Note: the PDK is modified. The flow below ran on IHP SG13G2 with a modified .lib file, in which the cells' delays, pin capacitances and power were randomly rescaled. The results are therefore not those of the original IHP SG13G2. The other PDK files (.lef, .gds, wire RC) are unchanged.

<file path="config.mk">
export PLATFORM = ihp-sg13g2
export DESIGN_NAME = mine_scheduler
export DESIGN_NICKNAME = d
export VERILOG_FILES = /design/src/rtl/mine_pkg.sv /design/src/rtl/mine_placer.sv /design/src/rtl/mine_scheduler.sv
export SDC_FILE = /design/constraint.sdc
export NUM_CORES = 1
export LEC_CHECK = 0
export BUFFER_PORTS_ARGS = -buffer_cell sg13g2_buf_2
export CAP_MARGIN = 20
export CELL_PAD_IN_SITES_DETAIL_PLACEMENT = 0
export CELL_PAD_IN_SITES_GLOBAL_PLACEMENT = 1
export CORE_ASPECT_RATIO = 0.7
export CORE_MARGIN = 20
export CORE_UTILIZATION = 38
export DETAILED_ROUTE_END_ITERATION = 7
export GPL_TIMING_DRIVEN = 0
export LIB_FILES = /design/modified/sg13g2_stdcell_typ_1p20V_25C.lib
export PLACE_DENSITY = 0.82
export SYNTH_ARGS = -nofsm -noshare
export SYNTH_HDL_FRONTEND = slang
export SYNTH_SLANG_ARGS = --single-unit
</file>
<file path="constraint.sdc">
create_clock -name clk -period 1.37 [get_ports clk]
set_input_delay 0.274 -clock clk [delete_from_list [all_inputs] [get_ports clk]]
set_output_delay 0.274 -clock clk [all_outputs]
set_load 0.03 [all_outputs]
</file>
<file path="src/rtl/mine_pkg.sv">
// rtl/mine_pkg.sv - shared constants, state and slot types for the mine scheduler
package mine_pkg;
   localparam int NUM_ROWS  = 3;
   localparam int NUM_COLS  = 4;
   localparam int NUM_MINES = NUM_ROWS * NUM_COLS;
   localparam int PIX_W     = 11;

   typedef enum logic [1:0] {
      ST_IDLE  = 2'd0,
      ST_SCAN  = 2'd1,
      ST_OFFER = 2'd2,
      ST_DONE  = 2'd3
   } state_t;

   typedef logic [3:0] slot_idx_t;

   localparam slot_idx_t LAST_SLOT = slot_idx_t'(NUM_MINES - 1);

   // With four columns the slot index is simply {row, col}.
   function automatic slot_idx_t slot_of(input logic [1:0] row, input logic [1:0] col);
      return {row, col};
   endfunction
endpackage

</file>
<file path="src/rtl/mine_placer.sv">
// rtl/mine_placer.sv - maps a mine's row/column to its top-left screen pixel
module mine_placer
   import mine_pkg::*;
(
   input  logic [1:0]       row,
   input  logic [1:0]       col,
   output logic [PIX_W-1:0] pixel_x,
   output logic [PIX_W-1:0] pixel_y
);
   localparam logic [PIX_W-1:0] X_BASE = 11'h070;
   localparam logic [PIX_W-1:0] X_STEP = 11'h030;
   localparam logic [PIX_W-1:0] Y_BASE = 11'h080;
   localparam logic [PIX_W-1:0] Y_STEP = 11'h060;

   assign pixel_x = X_BASE + X_STEP * PIX_W'(row);
   assign pixel_y = Y_BASE + Y_STEP * PIX_W'(col);
endmodule

</file>
<file path="src/rtl/mine_scheduler.sv">
// rtl/mine_scheduler.sv - scans the 3x4 mine grid each frame and offers armed mines
module mine_scheduler
   import mine_pkg::*;
(
   input  logic             clk,
   input  logic             rst_n,
   input  logic             start_of_frame,
   input  logic             restart,
   input  logic             hit,
   input  logic [1:0]       hit_row,
   input  logic [1:0]       hit_col,
   output logic             out_valid,
   input  logic             out_ready,
   output logic [1:0]       mine_row,
   output logic [1:0]       mine_col,
   output logic [PIX_W-1:0] pixel_x,
   output logic [PIX_W-1:0] pixel_y,
   output logic             frame_done,
   output logic [3:0]       alive_count,
   output logic             all_cleared
);
   state_t                 state;
   slot_idx_t              idx;
   logic [NUM_MINES-1:0]   alive;
   logic                   hit_ok;
   slot_idx_t              hit_slot;

   assign hit_ok   = hit && (hit_row != 2'd3);
   assign hit_slot = slot_of(hit_row, hit_col);

   // Count only drops when a live mine dies, so repeated hits are harmless.
   always_ff @(posedge clk or negedge rst_n) begin
      if (!rst_n) begin
         alive       <= '1;
         alive_count <= 4'(NUM_MINES);
      end else if (restart) begin
         alive       <= '1;
         alive_count <= 4'(NUM_MINES);
      end else if (hit_ok && alive[hit_slot]) begin
         alive[hit_slot] <= 1'b0;
         alive_count     <= alive_count - 4'd1;
      end
   end

   always_ff @(posedge clk or negedge rst_n) begin
      if (!rst_n) begin
         state    <= ST_IDLE;
         idx      <= '0;
         mine_row <= '0;
         mine_col <= '0;
      end else if (restart) begin
         state <= ST_IDLE;
         idx   <= '0;
      end else begin
         case (state)
            ST_IDLE: begin
               if (start_of_frame) begin
                  idx   <= '0;
                  state <= ST_SCAN;
               end
            end
            ST_SCAN: begin
               if (alive[idx]) begin
                  mine_row <= idx[3:2];
                  mine_col <= idx[1:0];
                  state    <= ST_OFFER;
               end else if (idx == LAST_SLOT) begin
                  state <= ST_DONE;
               end else begin
                  idx <= idx + 4'd1;
               end
            end
            ST_OFFER: begin
               if (out_ready) begin
                  if (idx == LAST_SLOT) begin
                     state <= ST_DONE;
                  end else begin
                     idx   <= idx + 4'd1;
                     state <= ST_SCAN;
                  end
               end
            end
            ST_DONE:  state <= ST_IDLE;
            default:  state <= ST_IDLE;
         endcase
      end
   end

   assign out_valid   = (state == ST_OFFER);
   assign frame_done  = (state == ST_DONE);
   assign all_cleared = (alive_count == 4'd0);

   mine_placer u_placer (
      .row     (mine_row),
      .col     (mine_col),
      .pixel_x (pixel_x),
      .pixel_y (pixel_y)
   );
endmodule

</file>
<file path="ihp-sg13g2_excerpts/config.mk">
# From ihp-sg13g2/config.mk (excerpt)
# The design's config.mk overrides what is set with ?=.
export DONT_USE_CELLS += \
sg13g2_lgcp_1 \
sg13g2_sighold \
sg13g2_slgcp_1 \
sg13g2_dfrbp_2
export CORE_MARGIN ?= 17.5
export PLACE_DENSITY ?= 0.65
export MIN_ROUTING_LAYER    ?= Metal2
export MAX_ROUTING_LAYER    ?= Metal5
</file>
<file path="ihp-sg13g2_excerpts/tech.lef">
# From ihp-sg13g2/lef/sg13g2_tech.lef (excerpt)
LAYER Metal2
  TYPE ROUTING ;
  DIRECTION VERTICAL ;
  PITCH 0.48 ;
  WIDTH 0.20 ;
END Metal2
LAYER Metal3
  TYPE ROUTING ;
  DIRECTION HORIZONTAL ;
  PITCH 0.42 ;
  WIDTH 0.20 ;
END Metal3
LAYER Metal4
  TYPE ROUTING ;
  DIRECTION VERTICAL ;
  PITCH 0.48 ;
  WIDTH 0.20 ;
END Metal4
LAYER Metal5
  TYPE ROUTING ;
  DIRECTION HORIZONTAL ;
  PITCH 0.42 ;
  WIDTH 0.20 ;
END Metal5
# From ihp-sg13g2/lef/sg13g2_stdcell.lef (excerpt)
SITE CoreSite
  CLASS CORE ;
  SIZE 0.48 BY 3.78 ;
END CoreSite
</file>
<file path="ihp-sg13g2_excerpts/setRC.tcl">
# From ihp-sg13g2/setRC.tcl (excerpt)
# kohm/um and pF/um, for estimates until the routed wires are extracted.
set_layer_rc -layer Metal2 -resistance 2.53519E-03 -capacitance 1.69121E-04
set_layer_rc -layer Metal3 -resistance 1.54329E-03 -capacitance 1.82832E-04
set_layer_rc -layer Metal4 -resistance 6.31424E-04 -capacitance 1.66454E-04
set_layer_rc -layer Metal5 -resistance 6.84051E-04 -capacitance 8.57431E-05
set_wire_rc -signal -resistance 2.07259E-03 -capacitance 1.73072E-04
set_wire_rc -clock -resistance 2.48603E-03 -capacitance 1.44812E-04
</file>
<file path="ihp-sg13g2_excerpts/modified/cells.lib">
/* Modified .lib (not the original IHP SG13G2 values) */
/* Excerpt of the modified library that the flow read. Cells: for some kinds of gate, the type with
   the most total area after synthesis. It also covers part of the worst setup path after layout.
   Some of that path's arcs have their delay table, with only the index points near the path's slews
   and loads. Of an arc's conditions, only those that set its delay on the path are kept. The other
   tables are samples, cut to their first index points. Everything else is left out. */
/* /design/modified/sg13g2_stdcell_typ_1p20V_25C.lib (modified) */
library (sg13g2_stdcell_typ_1p20V_25C) {
  delay_model : table_lookup;
  capacitive_load_unit (1,pf);
  leakage_power_unit : "1pW";
  time_unit : "1ns";
  voltage_unit : "1V";
  input_threshold_pct_fall : 50;
  input_threshold_pct_rise : 50;
  nom_voltage : 1.2;
  output_threshold_pct_fall : 50;
  output_threshold_pct_rise : 50;
  slew_lower_threshold_pct_fall : 20;
  slew_lower_threshold_pct_rise : 20;
  slew_upper_threshold_pct_fall : 80;
  slew_upper_threshold_pct_rise : 80;
  power_lut_template (POWER_7x7ds1) {
    variable_1 : input_transition_time;
    variable_2 : total_output_net_capacitance;
  }
  lu_table_template (TIMING_DELAY_7x7ds1) {
    variable_1 : input_net_transition;
    variable_2 : total_output_net_capacitance;
  }
  power_lut_template (passive_POWER_7x1ds1) {
    variable_1 : input_transition_time;
  }
  cell (sg13g2_a21oi_1) {
    area : 9.072;
    cell_leakage_power : 145.386;
    pin (Y) {
      direction : "output";
      function : "!((A1*A2)+B1)";
    }
    pin (A1) {
      direction : "input";
      capacitance : 0.00277281;
    }
    pin (A2) {
      direction : "input";
      capacitance : 0.00280553;
    }
    pin (B1) {
      direction : "input";
      capacitance : 0.00264803;
    }
  }
  cell (sg13g2_a21oi_2) {
    area : 14.5152;
    pin (Y) {
      direction : "output";
      function : "!((A1*A2)+B1)";
      timing () {
        related_pin : "A2";
        timing_sense : negative_unate;
        timing_type : combinational;
        cell_fall (TIMING_DELAY_7x7ds1) {
          index_1 ("0.0186, 0.0966");
          index_2 ("0.001, 0.0468");
          values ( \
            "0.0468339, 0.158614", \
            "0.0790056, 0.201609" \
          );
        }
      }
    }
    pin (A1) {
      direction : "input";
      capacitance : 0.005348;
    }
    pin (A2) {
      direction : "input";
      capacitance : 0.00559386;
    }
    pin (B1) {
      direction : "input";
      capacitance : 0.0051889;
    }
  }
  cell (sg13g2_and2_1) {
    area : 9.072;
    cell_leakage_power : 166.508;
    pin (X) {
      direction : "output";
      function : "(A*B)";
      timing () {
        related_pin : "A";
        timing_sense : positive_unate;
        timing_type : combinational;
        cell_rise (TIMING_DELAY_7x7ds1) {
          index_1 ("0.0186, 0.0966, 0.174");
          index_2 ("0.001, 0.0234");
          values ( \
            "0.0835348, 0.170203", \
            "0.124094, 0.211989", \
            "0.15071, 0.239646" \
          );
        }
      }
    }
    pin (A) {
      direction : "input";
      capacitance : 0.00333075;
    }
    pin (B) {
      direction : "input";
      capacitance : 0.00332232;
    }
  }
  cell (sg13g2_buf_1) {
    area : 7.2576;
    cell_leakage_power : 136.793;
    pin (X) {
      direction : "output";
      function : "A";
      timing () {
        related_pin : "A";
        timing_sense : positive_unate;
        timing_type : combinational;
        cell_rise (TIMING_DELAY_7x7ds1) {
          index_1 ("0.0186, 0.0966, 0.174");
          index_2 ("0.001, 0.0234");
          values ( \
            "0.0497009, 0.115315", \
            "0.0829743, 0.149228", \
            "0.103788, 0.170779" \
          );
        }
      }
    }
    pin (A) {
      direction : "input";
      capacitance : 0.00264817;
    }
  }
  cell (sg13g2_dfrbpq_1) {
    area : 48.9888;
    cell_leakage_power : 1220.13;
    pin (Q) {
      direction : "output";
      function : "IQ";
    }
    pin (CLK) {
      direction : "input";
      capacitance : 0.00290816;
      internal_power () {
        rise_power (passive_POWER_7x1ds1) {
          index_1 ("0.0186, 0.0966, 0.174");
          values ( \
            "0.00773276, 0.00746235, 0.00748083" \
          );
        }
      }
    }
    pin (D) {
      direction : "input";
      capacitance : 0.0014906;
    }
    pin (RESET_B) {
      direction : "input";
      capacitance : 0.00534099;
    }
    ff (IQ,IQN) {
      clear : "RESET_B'";
      clocked_on : "CLK";
      next_state : "D";
    }
  }
  cell (sg13g2_dfrbpq_2) {
    area : 50.8032;
    pin (Q) {
      direction : "output";
      function : "IQ";
      timing () {
        related_pin : "CLK";
        timing_sense : non_unate;
        timing_type : rising_edge;
        cell_fall (TIMING_DELAY_7x7ds1) {
          index_1 ("0.0186, 0.0966");
          index_2 ("0.001, 0.0468, 0.078");
          values ( \
            "0.126765, 0.174168, 0.200813", \
            "0.155323, 0.202672, 0.229346" \
          );
        }
      }
    }
    pin (CLK) {
      direction : "input";
      capacitance : 0.00291801;
    }
    pin (D) {
      direction : "input";
      capacitance : 0.00149444;
    }
    pin (RESET_B) {
      direction : "input";
      capacitance : 0.00538726;
    }
    ff (IQ,IQN) {
      clear : "RESET_B'";
      clocked_on : "CLK";
      next_state : "D";
    }
  }
  cell (sg13g2_inv_1) {
    area : 5.4432;
    cell_leakage_power : 132.937;
    pin (Y) {
      direction : "output";
      function : "!(A)";
      timing () {
        related_pin : "A";
        timing_sense : negative_unate;
        timing_type : combinational;
        cell_rise (TIMING_DELAY_7x7ds1) {
          index_1 ("0.0186, 0.0966");
          index_2 ("0.001, 0.0234");
          values ( \
            "0.0180969, 0.0747093", \
            "0.0350534, 0.112094" \
          );
        }
      }
    }
    pin (A) {
      direction : "input";
      capacitance : 0.00349829;
    }
  }
  cell (sg13g2_mux2_2) {
    area : 19.9584;
    pin (X) {
      direction : "output";
      function : "(!S*A0)+(S*A1)";
      timing () {
        related_pin : "S";
        timing_sense : positive_unate;
        timing_type : combinational;
        when : "(!A0 * A1)";
        cell_fall (TIMING_DELAY_7x7ds1) {
          index_1 ("0.0966, 0.174");
          index_2 ("0.001, 0.0468, 0.078");
          values ( \
            "0.149525, 0.222747, 0.258121", \
            "0.172033, 0.246233, 0.281676" \
          );
        }
      }
    }
    pin (A0) {
      direction : "input";
      capacitance : 0.00352054;
    }
    pin (A1) {
      direction : "input";
      capacitance : 0.00365159;
    }
    pin (S) {
      direction : "input";
      capacitance : 0.00640357;
    }
  }
  cell (sg13g2_mux4_1) {
    area : 38.1024;
    cell_leakage_power : 999.696;
    pin (X) {
      direction : "output";
      function : "(A0*(!S0*!S1))+(A1*(S0*!S1))+(A2*(!S0*S1))+(A3*(S0*S1))";
      internal_power () {
        related_pin : "S1";
        rise_power (POWER_7x7ds1) {
          index_1 ("0.0186, 0.0966");
          index_2 ("0.001, 0.0234");
          values ( \
            "0.00572608, 0.00595647", \
            "0.005952, 0.00623105" \
          );
        }
      }
    }
    pin (A0) {
      direction : "input";
      capacitance : 0.00353365;
    }
    pin (A1) {
      direction : "input";
      capacitance : 0.00350487;
    }
    pin (A2) {
      direction : "input";
      capacitance : 0.00353193;
    }
    pin (A3) {
      direction : "input";
      capacitance : 0.00361037;
    }
    pin (S0) {
      direction : "input";
      capacitance : 0.010476;
    }
    pin (S1) {
      direction : "input";
      capacitance : 0.00637292;
    }
  }
  cell (sg13g2_nand2b_1) {
    area : 9.072;
    cell_leakage_power : 176.207;
    pin (Y) {
      direction : "output";
      function : "!(!A_N*B)";
      timing () {
        related_pin : "A_N";
        timing_sense : positive_unate;
        timing_type : combinational;
        cell_fall (TIMING_DELAY_7x7ds1) {
          index_1 ("0.0186, 0.0966, 0.174");
          index_2 ("0.001, 0.0234, 0.039, 0.0648");
          values ( \
            "0.0482407, 0.122188, 0.171529, 0.252976", \
            "0.0730407, 0.147445, 0.196904, 0.278444", \
            "0.0884268, 0.16306, 0.212521, 0.2941" \
          );
        }
      }
    }
    pin (A_N) {
      direction : "input";
      capacitance : 0.00242155;
    }
    pin (B) {
      direction : "input";
      capacitance : 0.0032674;
    }
  }
  cell (sg13g2_nor2_1) {
    area : 7.2576;
    cell_leakage_power : 149.262;
    pin (Y) {
      direction : "output";
      function : "!(A+B)";
      internal_power () {
        related_pin : "B";
        rise_power (POWER_7x7ds1) {
          index_1 ("0.0186, 0.0966");
          index_2 ("0.001, 0.0234, 0.039");
          values ( \
            "0.00148145, 0.00175854, 0.0017602", \
            "0.00142613, 0.00159055, 0.00161411" \
          );
        }
      }
    }
    pin (A) {
      direction : "input";
      capacitance : 0.00349678;
    }
    pin (B) {
      direction : "input";
      capacitance : 0.00335692;
    }
  }
  cell (sg13g2_nor2b_1) {
    area : 9.072;
    pin (Y) {
      direction : "output";
      function : "!(A+!B_N)";
      timing () {
        related_pin : "B_N";
        timing_sense : positive_unate;
        timing_type : combinational;
        cell_fall (TIMING_DELAY_7x7ds1) {
          index_1 ("0.0186, 0.0966");
          index_2 ("0.001, 0.0234");
          values ( \
            "0.0660001, 0.126469", \
            "0.103403, 0.165194" \
          );
        }
      }
    }
    pin (A) {
      direction : "input";
      capacitance : 0.003362;
    }
    pin (B_N) {
      direction : "input";
      capacitance : 0.00260582;
    }
  }
  cell (sg13g2_o21ai_1) {
    area : 9.072;
    cell_leakage_power : 203.89;
    pin (Y) {
      direction : "output";
      function : "!((A1+A2)*B1)";
      timing () {
        related_pin : "A1";
        timing_sense : negative_unate;
        timing_type : combinational;
        cell_rise (TIMING_DELAY_7x7ds1) {
          index_1 ("0.0186, 0.0966");
          index_2 ("0.001, 0.0234, 0.039");
          values ( \
            "0.0481259, 0.161011, 0.238308", \
            "0.0686508, 0.184343, 0.261844" \
          );
        }
      }
    }
    pin (A1) {
      direction : "input";
      capacitance : 0.00306811;
    }
    pin (A2) {
      direction : "input";
      capacitance : 0.00303995;
    }
    pin (B1) {
      direction : "input";
      capacitance : 0.00292076;
    }
  }
  cell (sg13g2_or2_1) {
    area : 9.072;
    cell_leakage_power : 275.748;
    pin (X) {
      direction : "output";
      function : "(A+B)";
      timing () {
        related_pin : "A";
        timing_sense : positive_unate;
        timing_type : combinational;
        cell_rise (TIMING_DELAY_7x7ds1) {
          index_1 ("0.0186, 0.0966");
          index_2 ("0.001, 0.0234");
          values ( \
            "0.043966, 0.095426", \
            "0.0729537, 0.124822" \
          );
        }
      }
    }
    pin (A) {
      direction : "input";
      capacitance : 0.00229594;
    }
    pin (B) {
      direction : "input";
      capacitance : 0.00213632;
    }
  }
  cell (sg13g2_tielo) {
    area : 7.2576;
    cell_leakage_power : 149.826;
    pin (L_LO) {
      direction : "output";
      function : "0";
    }
  }
  cell (sg13g2_xnor2_1) {
    area : 14.5152;
    cell_leakage_power : 453.807;
    pin (Y) {
      direction : "output";
      function : "!(A^B)";
      timing () {
        related_pin : "A";
        timing_sense : non_unate;
        timing_type : combinational;
        cell_rise (TIMING_DELAY_7x7ds1) {
          index_1 ("0.0186, 0.0966, 0.174");
          index_2 ("0.001, 0.0234");
          values ( \
            "0.0505884, 0.173366", \
            "0.0762022, 0.203282", \
            "0.0921139, 0.229121" \
          );
        }
      }
    }
    pin (A) {
      direction : "input";
      capacitance : 0.00618397;
    }
    pin (B) {
      direction : "input";
      capacitance : 0.00559714;
    }
  }
}
</file>
(results with the modified .lib)
* Word-level counts from Yosys, hierarchy flattened
Index checks and enable logic that the tools add are counted.
Storage, ports and cells: bits in registers 26, input bits 10
Operators by class: add/subtract/negate cells 4, multiply operators 2, $lt $le $gt $ge 3, equal/unequal tests 9, muxes and demuxes 23, bitwise operators 3, reduce and logical (&&, ||, !) cells 10
Operator list (number):
- two-way mux 4 bit | 7
- two-way mux 12 bit | 2
- AND 12 bit | 1
- two-way mux 2 bit | 6
- inverter 12 bit | 1
- one-hot mux 4 bit (3 select lines) | 1
- adder 8 x 9 -> 10 bit, first input constant | 1
- < comparator 4 x 5 -> 1 bit, second input constant | 2
- adder 7 x 8 -> 9 bit, first input constant | 1
- binary-select mux 1 bit (select 4 bit) | 2
- multiplier 2 x 2 -> 4 bit, first input constant | 2
- one-hot mux 2 bit (4 select lines) | 1
- != test 3 bit, second input constant | 2
- AND reduction 3 bit | 2
- adder 4 x 1 -> 4 bit, second input constant | 1
- demux 1 bit (select 4 bit) | 1
- equality test 2 bit, second input constant | 2
- equality test 4 bit, second input constant | 1
- greater-or-equal comparator 4 x 1 -> 1 bit, second input constant | 1
- logical NOT 4 bit | 1
- != test 4 bit, second input constant | 1
- AND reduction 4 bit | 1
- nonzero test 4 bit | 1
- subtractor 4 x 1 -> 4 bit, second input constant | 1
- 8 further kinds | 12

* Depth between registers and ports, before layout
word-level depth 8, mapped depth 7, mapped depth without buffers 6

* Modules after synthesis
Synthesis repeated with hierarchy kept, for this count alone.
Unflattened totals: cell total of the unflattened synthesis 193, area total of the unflattened synthesis 3000.9 um2
By module, submodules not included:
- mine_scheduler | times used 1, cells each 170, area an instance 2819.5 um2, sequential area each 1273.7 um2
- mine_placer | times used 1, cells each 23, area an instance 181.4 um2, sequential area each 0.0 um2

* Worst setup path after synthesis
Ideal clock, no wire load.
path type input to register, from input hit_col[0], to register alive[0], arrival time 1.201 ns, required time 1.275 ns, setup slack 0.074 ns, stages on the path 7, path through buf_4 mux4_1 mux2_1 nor3_2 nor2b_1 a21oi_1 nor2_1
On the way: word-level cells in the longest chain between the ends 8
RTL lines:
- start, declared | RTL line mine_scheduler.sv:11 | input logic [1:0] hit_col,
- < comparator 4 x 5 -> 1 bit (implied by the code) or greater-or-equal comparator 4 x 1 -> 1 bit (tied branches) | RTL line mine_scheduler.sv:40 | alive[hit_slot] <= 1'b0;
- logical AND 1 bit (implied by the code) | RTL line mine_scheduler.sv:40
- two-way mux 1 bit (implied by the code) | RTL line mine_scheduler.sv:40
- demux 1 bit (select 4 bit) | RTL line mine_scheduler.sv:40
- inverter 12 bit (no line)
- AND 12 bit (no line)
- two-way mux 12 bit | RTL line mine_scheduler.sv:39 | end else if (hit_ok && alive[hit_slot]) begin
- two-way mux 12 bit | RTL line mine_scheduler.sv:36 | end else if (restart) begin
- end signal, assigned | RTL line mine_scheduler.sv:34 | alive <= '1;
- end signal, assigned | RTL line mine_scheduler.sv:37 | alive <= '1;
- end signal, assigned by index | RTL line mine_scheduler.sv:40
- end, declared | RTL line mine_scheduler.sv:24 | logic [NUM_MINES-1:0] alive;
Parallel ways exist; a longest one is shown, timed or not. The select of a mux whose other input is x is not followed. A chain may end at the register's enable or synchronous reset.

* Final worst setup path
from register idx[0], to register mine_row[0]
On the way: word-level cells in the longest chain between the ends 3
RTL lines:
- start, declared | RTL line mine_scheduler.sv:23 | slot_idx_t idx;
- start signal, assigned | RTL line mine_scheduler.sv:70 | idx <= idx + 4'd1;
- start signal, assigned | RTL line mine_scheduler.sv:78 | idx <= idx + 4'd1;
- binary-select mux 1 bit (select 4 bit) | RTL line mine_scheduler.sv:63 | if (alive[idx]) begin
- two-way mux 1 bit (implied by the code) | RTL line mine_scheduler.sv:63
- AND reduction 3 bit (no line)
- end signal, assigned | RTL line mine_scheduler.sv:64 | mine_row <= idx[3:2];
- end, declared | RTL line mine_scheduler.sv:14 | output logic [1:0] mine_row,
Every way passes these cells. The select of a mux whose other input is x is not followed.

* Use of the excerpt's cells after synthesis
Instances and area:
- dfrbpq_1 | number 26, area of all instances 1273.7 um2
- mux4_1 | number 5, area of all instances 190.5 um2
- nor2_1 | number 24, area of all instances 174.2 um2
- a21oi_1 | number 15, area of all instances 136.1 um2
- buf_1 | number 18, area of all instances 130.6 um2
- o21ai_1 | number 13, area of all instances 117.9 um2
- nor2b_1 | number 8, area of all instances 72.6 um2
- nand2b_1 | number 7, area of all instances 63.5 um2
- and2_1 | number 6, area of all instances 54.4 um2
- inv_1 | number 8, area of all instances 43.5 um2
- xnor2_1 | number 3, area of all instances 43.5 um2
- mux2_2 | number 1, area of all instances 20.0 um2
- or2_1 | number 2, area of all instances 18.1 um2
- tielo | number 1, area of all instances 7.3 um2
- types not in the excerpt (14) | number 28, area of all instances 357.4 um2
- all cells | number 165, area of all instances 2703.4 um2

* Cell delays on the worst setup path of the routed design
Extracted parasitics: loads include the wires, and delays are computed at the effective capacitance, not at the whole load.
Start of the path: path type register to register, clock arrival at the launching flip-flop 0.1996 ns
Arc by arc:
- dfrbpq_2 | timing arc CLK->Q, edge in and out rise->fall, input wire delay 0.0000 ns, input transition 0.0498 ns, fanout 2, output load 0.0202 pF, arc delay 0.1580 ns
- buf_8 | timing arc A->X, edge in and out fall->fall, input wire delay 0.0001 ns, input transition 0.0331 ns, fanout 3, output load 0.0225 pF, arc delay 0.0775 ns
- buf_8 | timing arc A->X, edge in and out fall->fall, input wire delay 0.0003 ns, input transition 0.0241 ns, fanout 8, output load 0.0380 pF, arc delay 0.0786 ns
- nor2b_1 | timing arc B_N->Y, edge in and out fall->fall, input wire delay 0.0003 ns, input transition 0.0289 ns, fanout 1, output load 0.0038 pF, arc delay 0.0786 ns
- a221oi_1 | timing arc A1->Y, edge in and out fall->rise, input wire delay 0.0000 ns, input transition 0.0358 ns, fanout 1, output load 0.0036 pF, arc delay 0.1564 ns
- buf_2 | timing arc A->X, edge in and out rise->rise, input wire delay 0.0000 ns, input transition 0.1319 ns, fanout 2, output load 0.0110 pF, arc delay 0.1202 ns
- buf_1 | timing arc A->X, edge in and out rise->rise, input wire delay 0.0002 ns, input transition 0.0377 ns, fanout 1, output load 0.0076 pF, arc delay 0.0773 ns
- a21oi_2 | timing arc A2->Y, edge in and out rise->fall, input wire delay 0.0001 ns, input transition 0.0403 ns, fanout 3, output load 0.0143 pF, arc delay 0.0892 ns
- nand2b_1 | timing arc A_N->Y, edge in and out fall->fall, input wire delay 0.0001 ns, input transition 0.0733 ns, fanout 4, output load 0.0350 pF, arc delay 0.1761 ns
- mux2_2 | timing arc S->X, edge in and out fall->fall, input wire delay 0.0008 ns, input transition 0.1609 ns, fanout 1, output load 0.0019 pF, arc delay 0.1696 ns
At the end point: arrival time 1.3828 ns, required time 1.4814 ns, setup slack 0.0986 ns

(results with the modified .lib)
==> metrics <==
top flip-flop cell by instance count after synthesis=dfrbpq_1; Routed Metal2 length=2610 um; floorplan row count=17; post-DP HPWL=4110 um; Die Footprint=15,600 um2; CTS Buffer Depth=2; well-tap cell count=0; synthesized-area fraction occupied by and/or/nand/nor cells=18.3%; relative max-transition margin=89.5%; main combinational cell family by area after synthesis=simple AND/OR/NAND/NOR gates; length of routed Metal3 wiring=2480 um; mux cell area share after synthesis=11.8%; number of register bits inferred by synthesis=26; dominant cell by count in the synthesized netlist=dfrbpq_1; clk sinks=26; Net count, final=234; Tightest Pin Transition=264 ps; highest clock rate=0.787 GHz; area grow syn2layout=21.0%; via density per instance=5.29; horizontal extent of the die=141 um; Yosys warnings=1; Max Cap Violations=0; xor/xnor cell area share of the yosys netlist=2.68%; wire length of the first global-routing pass=8050 um; routed length per placed instance=22.9 um; non-filler instance count after layout=224; final critical delay including setup and external delays=1270 ps; endpoint arrival time on the critical path=1380 ps; floorplan core area=6450 um2; number of library cell types mapped by synthesis=28; total congestion overflow after global routing=0; setup violation total in the final timing report=0; proportion of layout cells with a drive suffix above 1=21.4%; final hold viol count=0; mapped cell area=2700 um2; detailed-router iteration count before antenna repair=5; mean cell area of the mapped netlist=16.4 um2; area share of the largest cell type after synthesis=47.1%; number of top-level pins=43; pin count of the biggest net entering global routing=9; max-fanout violation count=0; Commonest cells post-synth=26 x dfrbpq_1, 24 x nor2_1, 18 x buf_1, 15 x a21oi_1, 13 x o21ai_1; kind of end point of the critical path=register; worst vdd rail ir drop=4450 uV; Port Buf Inserts=28; Util after Layout=50.7%; Power Total=1.36 mW; total clock buffers created by CTS=5; leading post-synthesis cells by cell area=dfrbpq_1 47%, mux4_1 7.0%, nor2_1 6.4%; overall global routing resource usage=4.75%; number of DRC markers after the initial detailed-route iteration=47; RSZ-0062 raised after global routing=yes; min-delay worst type=reg2reg; DRC violation count after routing=0; outcome=completed; post-route antenna net violation count=0; post-route fraction of the period consumed by the critical path=92.8%; share of synthesized area occupied by flip-flops and latches=47.1%; clk_skew=4.14 ps; final RePlAce weighted congestion=0.509; static leakage=515 nW; final wirelength=5140 um; via count of the first global-routing pass=1,268; number of H-tree levels=2; Starting Density=41.9%; Root Buffer Master=buf_4; register clock-pin slew on the reported worst setup and hold paths=50 ps; Vert. Die Dim=111 um; WL Metal4=54 um; CTS tree=done; Antenna Cells=0; complex-gate fraction of the synthesized area=11.3%; number of antenna violations at the first check in global routing=0; maximum fanout along the worst path=8; required time of the critical path=1480 ps; number of standard cells after synthesis=165; placed cells=213; sum of negative setup slack=0 ps; type of the worst setup path=reg2reg; power density cells=414 nW/um2; Worst Setup Start Kind=register; max-slew violation count=0; clock network latency to the later pin of the worst-skew pair=200 ps; cell accounting for the most synthesized area=dfrbpq_1; via count of the routed design=1,184
[cell families (layout without fill, tap and decap cells)]
kind of cell	after synthesis	in the layout
XOR/XNOR	5	5
AND/OR/NAND/NOR	59	59
other	1	13
AO/OA/AOI/OAI	32	32
buffers and inverters	30	77
flip-flops	26	26
multiplexers	12	12
[through the flow]
stage	hold WS, ps	setup WS [ps]	area, um2
floorplan	217	74.1	2790
global placement	236	-128	3040
detailed placement	244	-136	3100
CTS	254	28.2	3220
global route	269	-20.6	3270
finish	252	98.5	3270
[placed cells by master, fill, tap and decap left out, drive strengths merged, types with 5 or more instances in the layout]
cell type,n
nand2,6
mux2,7
tielo,13
inv,8
o21ai,13
mux4,5
nor2b,8
a21oi,15
buf,69
nor2,24
and2,6
nand2b,7
dfrbpq,26
[routing by layer]
layer | global-route usage [%] | vias up | share of wire, %
Metal3 | 8.17 | 6 | 48
Metal2 | 11.2 | 510 | 51
Metal5 | 0 | - | 0
Metal1 | - | 668 | -
Metal4 | 0 | 0 | 1.1
[flip-flops by register name, indices dropped and copies added, names as in the netlist]
register	count
alive_count	4
mine_row	2
idx	4
mine_col	2
alive	12
state	2
[power by group]
part / total [mW] / internal [mW] / switching [mW]
clock: 0.333 / 0.168 / 0.165
sequential: 0.771 / 0.748 / 0.0224
combinational: 0.251 / 0.100 / 0.151
total: 1.36 / 1.02 / 0.339
[worst paths after layout]
| kind | slack [ps] | from | endpoint | depth (start not counted) |
|---|---|---|---|---|
| max in group asynchronous | 670 | rst_n | alive[5]$_DFFE_PN1P_ | 3 |
| worst min-delay path | 250 | idx[3]$_DFFE_PN0P_ | idx[3]$_DFFE_PN0P_ | 2 |
| worst max-delay path | 100 | idx[0]$_DFFE_PN0P_ | mine_row[0]$_DFFE_PN0P_ | 9 |
| worst min register to register | 250 | idx[3]$_DFFE_PN0P_ | idx[3]$_DFFE_PN0P_ | 2 |
| worst max register to register | 100 | idx[0]$_DFFE_PN0P_ | mine_row[0]$_DFFE_PN0P_ | 9 |
| min in group asynchronous | 410 | rst_n | idx[0]$_DFFE_PN0P_ | 2 |
[worst max-delay path, cell delays in order, from the launching register on]
cell and delay (ps):
dfrbpq_2 160, buf_8 80, buf_8 80, nor2b_1 80, a221oi_1 160, buf_2 120, buf_1 80, a21oi_2 90
nand2b_1 180, mux2_2 170
[repair_timing]
item	CTS	global route
pin swaps	2	2
setup endpoints to repair	8	10
setup buffers	3	1
hold buffers	0	0
gates resized for setup	2	6
[area by class of cell]
class / count / area (um2)
multi-input combinational: 108 / 1200
sequential: 26 / 1280
timing repair buffer: 40 / 361
tie: 13 / 94.3
clock buffer: 7 / 90.7
inverter: 8 / 43.5
buffer: 22 / 201
fill: 387 / 3180
(Power assumes the default switching activity.)
